===== src/rtl/spike_rate_decoder.sv =====
// spike_rate_decoder
//
// Spike-train rate decoder. Counts spikes per channel over fixed windows of
// WIN_TICKS enabled clock ticks. At each window close the counts are
// snapshotted into shadow registers and streamed out one channel per beat on
// a valid/ready interface.
//
// Optional feature macro: SPIKE_DEC_EMA_EN
//   Defined     -> per-channel exponential moving average of the accepted
//                  counts, unsigned fixed point (W bits, Q fractional bits),
//                  presented on out_ema alongside each beat.
//   Not defined -> no EMA state; out_ema is tied to 0.
//
// Parameters
//   N_CH      number of spike channels
//   WIN_TICKS window length in enabled ticks (>= 2)
//   CNT_W     per-channel count width; counts saturate at 2^CNT_W-1
//   EMA_SHIFT EMA smoothing shift (EMA build only)
//   W, Q      EMA word width / fractional bits, matching the LIF fixed-point
//             format used by the neuron datapath
//
// Ports
//   clk         system clock, all state on posedge
//   rst_n       asynchronous active-low reset
//   en          1: advance tick counter and count spikes; 0: hold window
//   spikes      one bit per channel, sampled while en=1
//   out_valid   snapshot beat available
//   out_ready   consumer accepts beat
//   out_ch      channel index of the current beat
//   out_count   snapshotted count for out_ch
//   out_last    current beat is channel N_CH-1
//   out_ema     smoothed count for out_ch (0 without the EMA build)
//   win_done    one-cycle pulse the cycle after each window close
//   overrun     sticky: a snapshot was dropped because a drain was in flight
//   clr_overrun clears overrun (a simultaneous new overrun wins)

module spike_rate_decoder #(
    parameter int N_CH      = 2,
    parameter int WIN_TICKS = 1000,
    parameter int CNT_W     = 16,
    parameter int EMA_SHIFT = 3,
    parameter int W         = 16,
    parameter int Q         = 8,
    localparam int IDX_W    = (N_CH > 1) ? $clog2(N_CH) : 1
) (
    input  logic             clk,
    input  logic             rst_n,
    input  logic             en,
    input  logic [N_CH-1:0]  spikes,
    output logic             out_valid,
    input  logic             out_ready,
    output logic [IDX_W-1:0] out_ch,
    output logic [CNT_W-1:0] out_count,
    output logic             out_last,
    output logic [W-1:0]     out_ema,
    output logic             win_done,
    output logic             overrun,
    input  logic             clr_overrun
);

    localparam int               TICK_W    = $clog2(WIN_TICKS);
    localparam logic [TICK_W-1:0] LAST_TICK = TICK_W'(WIN_TICKS - 1);
    localparam logic [IDX_W-1:0]  LAST_IDX  = IDX_W'(N_CH - 1);
    localparam logic [CNT_W-1:0]  CNT_MAX   = '1;

    typedef enum logic {IDLE = 1'b0, SEND = 1'b1} state_t;

    logic [TICK_W-1:0] tick_reg, tick_next;
    logic [CNT_W-1:0]  cnt_reg    [N_CH];
    logic [CNT_W-1:0]  cnt_next   [N_CH];
    logic [CNT_W-1:0]  cnt_inc    [N_CH];
    logic [CNT_W-1:0]  shadow_reg [N_CH];
    state_t            state_reg, state_next;
    logic [IDX_W-1:0]  idx_reg, idx_next;
    logic              win_done_reg;
    logic              overrun_reg;

    logic close;
    logic handshake;
    logic last_beat;
    logic accept_snap;
    logic drop_snap;

    assign close       = en && (tick_reg == LAST_TICK);
    assign handshake   = (state_reg == SEND) && out_ready;
    assign last_beat   = handshake && (idx_reg == LAST_IDX);
    // A close landing on the final handshake hands over straight into the
    // next burst, so only a close during a mid-drain beat is dropped.
    assign accept_snap = close && ((state_reg == IDLE) || last_beat);
    assign drop_snap   = close && !accept_snap;

    // ---------------------------------------------------------------- ticks
    always_comb begin
        tick_next = tick_reg;
        if (en) begin
            tick_next = close ? '0 : tick_reg + TICK_W'(1);
        end
    end

    always_ff @(posedge clk or negedge rst_n) begin
        if (!rst_n) begin
            tick_reg <= '0;
        end else begin
            tick_reg <= tick_next;
        end
    end

    // ---------------------------------------------------- live / shadow counts
    genvar gi;
    generate
        for (gi = 0; gi < N_CH; gi++) begin : g_cnt
            // cnt_inc includes the spike of the current edge, so on the close
            // edge it is the final count of the closing window.
            always_comb begin
                cnt_inc[gi] = cnt_reg[gi];
                if (spikes[gi] && (cnt_reg[gi] != CNT_MAX)) begin
                    cnt_inc[gi] = cnt_reg[gi] + CNT_W'(1);
                end
            end

            always_comb begin
                cnt_next[gi] = cnt_reg[gi];
                if (en) begin
                    cnt_next[gi] = close ? '0 : cnt_inc[gi];
                end
            end

            always_ff @(posedge clk or negedge rst_n) begin
                if (!rst_n) begin
                    cnt_reg[gi]    <= '0;
                    shadow_reg[gi] <= '0;
                end else begin
                    cnt_reg[gi] <= cnt_next[gi];
                    if (accept_snap) begin
                        shadow_reg[gi] <= cnt_inc[gi];
                    end
                end
            end
        end
    endgenerate

    // ------------------------------------------------------------- drain FSM
    always_ff @(posedge clk or negedge rst_n) begin
        if (!rst_n) begin
            state_reg <= IDLE;
            idx_reg   <= '0;
        end else begin
            state_reg <= state_next;
            idx_reg   <= idx_next;
        end
    end

    always_comb begin
        state_next = state_reg;
        idx_next   = idx_reg;
        if (handshake) begin
            if (idx_reg == LAST_IDX) begin
                state_next = IDLE;
                idx_next   = '0;
            end else begin
                idx_next = idx_reg + IDX_W'(1);
            end
        end
        if (accept_snap) begin
            state_next = SEND;
            idx_next   = '0;
        end
    end

    always_comb begin
        out_valid = 1'b0;
        out_ch    = '0;
        out_count = '0;
        out_last  = 1'b0;
        if (state_reg == SEND) begin
            out_valid = 1'b1;
            out_ch    = idx_reg;
            out_count = shadow_reg[idx_reg];
            out_last  = (idx_reg == LAST_IDX);
        end
    end

    // --------------------------------------------------------- status flags
    always_ff @(posedge clk or negedge rst_n) begin
        if (!rst_n) begin
            win_done_reg <= 1'b0;
            overrun_reg  <= 1'b0;
        end else begin
            win_done_reg <= close;
            if (drop_snap) begin
                overrun_reg <= 1'b1;
            end else if (clr_overrun) begin
                overrun_reg <= 1'b0;
            end
        end
    end

    assign win_done = win_done_reg;
    assign overrun  = overrun_reg;

    // ------------------------------------------------------------------- EMA
`ifdef SPIKE_DEC_EMA_EN
    // Intermediate width holds count<<Q or the EMA plus a sign and guard bit.
    localparam int DW = (((CNT_W + Q) > W) ? (CNT_W + Q) : W) + 2;
    localparam logic signed [DW-1:0] EMA_MAX = DW'((64'd1 << W) - 64'd1);

    logic [W-1:0] ema_reg  [N_CH];
    logic [W-1:0] ema_next [N_CH];

    generate
        for (gi = 0; gi < N_CH; gi++) begin : g_ema
            logic [DW-1:0]        tgt_u;
            logic [DW-1:0]        cur_u;
            logic signed [DW-1:0] diff_s;
            logic signed [DW-1:0] sum_s;

            always_comb begin
                tgt_u  = DW'(cnt_inc[gi]) << Q;
                cur_u  = DW'(ema_reg[gi]);
                diff_s = $signed(tgt_u) - $signed(cur_u);
                sum_s  = $signed(cur_u) + (diff_s >>> EMA_SHIFT);
                if (sum_s < 0) begin
                    ema_next[gi] = '0;
                end else if (sum_s > EMA_MAX) begin
                    ema_next[gi] = '1;
                end else begin
                    ema_next[gi] = sum_s[W-1:0];
                end
            end

            // Only accepted snapshots feed the average.
            always_ff @(posedge clk or negedge rst_n) begin
                if (!rst_n) begin
                    ema_reg[gi] <= '0;
                end else if (accept_snap) begin
                    ema_reg[gi] <= ema_next[gi];
                end
            end
        end
    endgenerate

    assign out_ema = (state_reg == SEND) ? ema_reg[idx_reg] : '0;
`else
    assign out_ema = '0;
`endif

endmodule


===== config.mk =====
export PLATFORM = ihp-sg13g2
export DESIGN_NAME = spike_rate_decoder
export DESIGN_NICKNAME = d
export VERILOG_FILES = /design/src/rtl/spike_rate_decoder.sv
export SDC_FILE = /design/constraint.sdc
export NUM_CORES = 1
export LEC_CHECK = 0
export BUFFER_PORTS_ARGS = -buffer_cell sg13g2_buf_2
export CAP_MARGIN = 20
export CELL_PAD_IN_SITES_DETAIL_PLACEMENT = 2
export CELL_PAD_IN_SITES_GLOBAL_PLACEMENT = 2
export CORE_ASPECT_RATIO = 1.1
export CORE_UTILIZATION = 43
export DETAILED_ROUTE_END_ITERATION = 10
export PLACE_DENSITY = 0.92
export SLEW_MARGIN = 20
export SYNTH_ARGS = -nofsm -noshare
export SYNTH_HDL_FRONTEND = slang
export SYNTH_SLANG_ARGS = --single-unit

===== constraint.sdc =====
create_clock -name clk -period 3.17 [get_ports clk]
set_clock_uncertainty 0.2 [all_clocks]
set_input_delay 0.4755 -clock clk [delete_from_list [all_inputs] [get_ports clk]]
set_output_delay 0.4755 -clock clk [all_outputs]
set_load 0.1 [all_outputs]

==> flow_metrics.env <==
export IMPL_synth_seq_cells=78
export IMPL_dpl_hpwl_um=13400
export IMPL_cts_path_max_buffers=2
export IMPL_drv_slew=0
export IMPL_synth_most_common_cell="dfrbpq_1"
export IMPL_yosysTopAreaCell="dfrbpq_1"
export IMPL_die_y_um=179
export IMPL_port_buffers=27
export IMPL_whs_path_depth=2
export IMPL_synth_compound_area_frac=0.133
export IMPL_wl_um=19500
export IMPL_start_util=0.445
export IMPL_r2r_cells=5
export IMPL_finalSetupViolations=0
export IMPL_dr_total_vias=3857
export IMPL_grt_max_degree=17
export IMPL_min_period_ps=2040
export IMPL_antenna_cells=0
export IMPL_gp_congestion=0.508
export IMPL_drv_fanout=1
export IMPL_post_cts_setup_buffers=0
export IMPL_route_detailed_drc=0
export IMPL_yosys_area_top_type_share=0.469
export IMPL_synth_area_um2=8160
export IMPL_worst_path_max_fanout=8
export IMPL_drive_gt1_frac=0.107
export IMPL_antenna_found_initial=0
export IMPL_place_inst=516
export IMPL_track_usage=0.0920
export IMPL_num_rows=37
export IMPL_drt_iter0_drc=313
export IMPL_die_area_um2=29800
export IMPL_synth_mux_area_frac=0.0467
export IMPL_cts_tree="done"
export IMPL_cts_sink_count=78
export IMPL_die_x_um=166
export IMPL_synth_comb_area_leader="simple AND/OR/NAND/NOR gates"
export IMPL_coreArea_um2=18300
export IMPL_switching_share=0.211
export IMPL_hold_class="reg2reg"
export IMPL_synthTopCellsByArea="dfrbpq_1 (47%), o21ai_1 (6.7%), mux2_1 (4.7%), nand2_1 (4.4%), a21o_1 (3.6%)"
export IMPL_syn_to_final_growth_pct=8.41
export IMPL_path_class="reg2out"
export IMPL_clkLatencyLatePin_ps=300
export IMPL_status="finished with violations"
export IMPL_intPower_mw=2.31
export IMPL_grt_pass1_wl_um=30200
export IMPL_ant_nets=0
export IMPL_post_route_period_util=0.643
export IMPL_ctsResizeCount=0
export IMPL_synth_cells=497
export IMPL_rsz0062_at_grt="false"
export IMPL_first_pass_iters=4
export IMPL_viasPerCell=7.21
export IMPL_clk_pin_slew_ps=30
export IMPL_max_cap_violations=0
export IMPL_fmax_ghz=0.491
export IMPL_cts_root_buf="buf_8"
export IMPL_instances_no_fill=535
export IMPL_netlist_top_cells_count="dfrbpq_1 (78), o21ai_1 (60), nand2_1 (50)"
export IMPL_hold_start="overrun$_DFFE_PN0P_"
export IMPL_worst_pin_slew_ps=510
export IMPL_setup_tns_ps=0
export IMPL_start_kind="flip-flop"
export IMPL_h_tree_depth=4
export IMPL_taps=0
export IMPL_switching_power_uw=618
export IMPL_violations="max-fanout violations"
export IMPL_nNetsFinal=542
export IMPL_hold_viol_final=0
export IMPL_whs_endpoint="overrun$_DFFE_PN0P_"
export IMPL_clkPwrFrac=0.372
export IMPL_synth_cell_types=37
export IMPL_end_kind="primary output"
export IMPL_required_ps=2490
export IMPL_powerDensity_nw_per_um2=331
export IMPL_leakage_nw=638
export IMPL_ir_drop_mv=5.33
export IMPL_yosys_area_share_simple=0.218
export IMPL_cts_buffers=17
export IMPL_worst_slew_margin_rel=0.796
export IMPL_drt_wirelength_per_cell_um=36.4
export IMPL_yosys_warnings=1
export IMPL_r2r_setup_slack_ps=1210
export IMPL_synthFlopType="dfrbpq_1"
export IMPL_gr_total_overflow=0
export IMPL_ys_seq_area_frac=0.469
export IMPL_reg2reg_to="shadow_reg[20]$_DFFE_PN0P_"
export IMPL_postSynthAreaPerCell_um2=16.4
export IMPL_worstPathArrival_ps=1360
export IMPL_grt_pass1_vias=4029
export IMPL_seq_power_share=0.534
export IMPL_synth_xor_area_frac=0.0338
export IMPL_hold_buffers=0
export IMPL_io_pins=44
export IMPL_worstReg2RegStart="cnt_reg[22]$_DFFE_PN0P_"
export IMPL_combPwrFrac=0.094
[worst max-delay path, cell delays in order (launching register included)]
cell	delay [ps]
dfrbpq_1	270
buf_1	260
mux2_1	230
and2_1	100
buf_2	200
[cells by family (layout without fill, tap and decap cells)]
group,Yosys count,after routing
xor+xnor,19,19
flops,78,78
buf+inv,79,102
compound gates,109,109
simple gates,190,190
mux,21,21
other cells,1,16
[worst max-delay path by stage]
stage | slack [ps] | endpoint | from
2_1_floorplan | 1000 | out_last | state_reg$_DFFE_PN0P_
3_3_place_gp | 1180 | cnt_reg[29]$_DFFE_PN0P_ | en
3_5_place_dp | 1120 | shadow_reg[4]$_DFFE_PN0P_ | en
4_1_cts | 1120 | out_count[7] | idx_reg$_DFFE_PN0P_
5_1_grt | 1010 | shadow_reg[20]$_DFFE_PN0P_ | cnt_reg[22]$_DFFE_PN0P_
6_report | 1130 | out_count[7] | idx_reg$_DFFE_PN0P_
[cell usage in the layout (no fill, tap or decap), types with 6 or more instances in the layout]
master     n
buf_16    16
buf_1     40
xor2_1     6
tielo     16
nor3_1    13
o21ai_1   60
a21o_1    23
inv_1     15
mux2_1    21
nand2_1   50
nand4_1   17
nand3_1   18
dfrbpq_1  78
and2_1    29
nor4_1     8
or2_1      8
nor2_1    19
xnor2_1   13
a21oi_1   22
buf_2     27
[per-layer routing]
metal	track usage	up-vias	wire length (um)
Metal5	0	-	39
Metal4	0.0107	4	1460
Metal3	0.117	131	7500
Metal2	0.262	1907	10500
Metal1	-	1815	-
[metrics by stage]
step / hold WS, ps / setup slack (ps) / utilization / power (mW) / cell area, um^2
final: 89.8 / 1130 / 0.482 / 2.93 / 8840
after floorplan: 62.1 / 1000 / - / 1.83 / 8260
after global placement: 73.5 / 1180 / 0.441 / 1.81 / 8080
after global routing: 110 / 1010 / 0.482 / 3.03 / 8840
after CTS: 91.0 / 1120 / 0.482 / 2.94 / 8840
after detailed placement: 76.5 / 1120 / 0.441 / 1.83 / 8080
[power by group through the flow]
| stage | Combinational [mW] | Clock (mW) | Sequential (mW) |
|---|---|---|---|
| 6_report | 0.274 | 1.09 | 1.57 |
| 5_1_grt | 0.305 | 1.14 | 1.58 |
| 4_1_cts | 0.277 | 1.10 | 1.56 |
| 3_5_place_dp | 0.265 | 0 | 1.57 |
| 3_3_place_gp | 0.251 | 0 | 1.56 |
| 2_1_floorplan | 0.307 | 0 | 1.52 |
[layout make-up]
| type | count | area, um^2 |
|---|---|---|
| tie cells | 16 | 116 |
| fillers | 1144 | 9490 |
| inverters | 16 | 92.5 |
| multi-input cells | 339 | 3520 |
| repair buffers | 67 | 535 |
| clock buffers | 17 | 749 |
| clock inverters | 2 | 10.9 |
| flip-flops and latches | 78 | 3820 |
No activity file was read; power rests on OpenSTA's default activity.
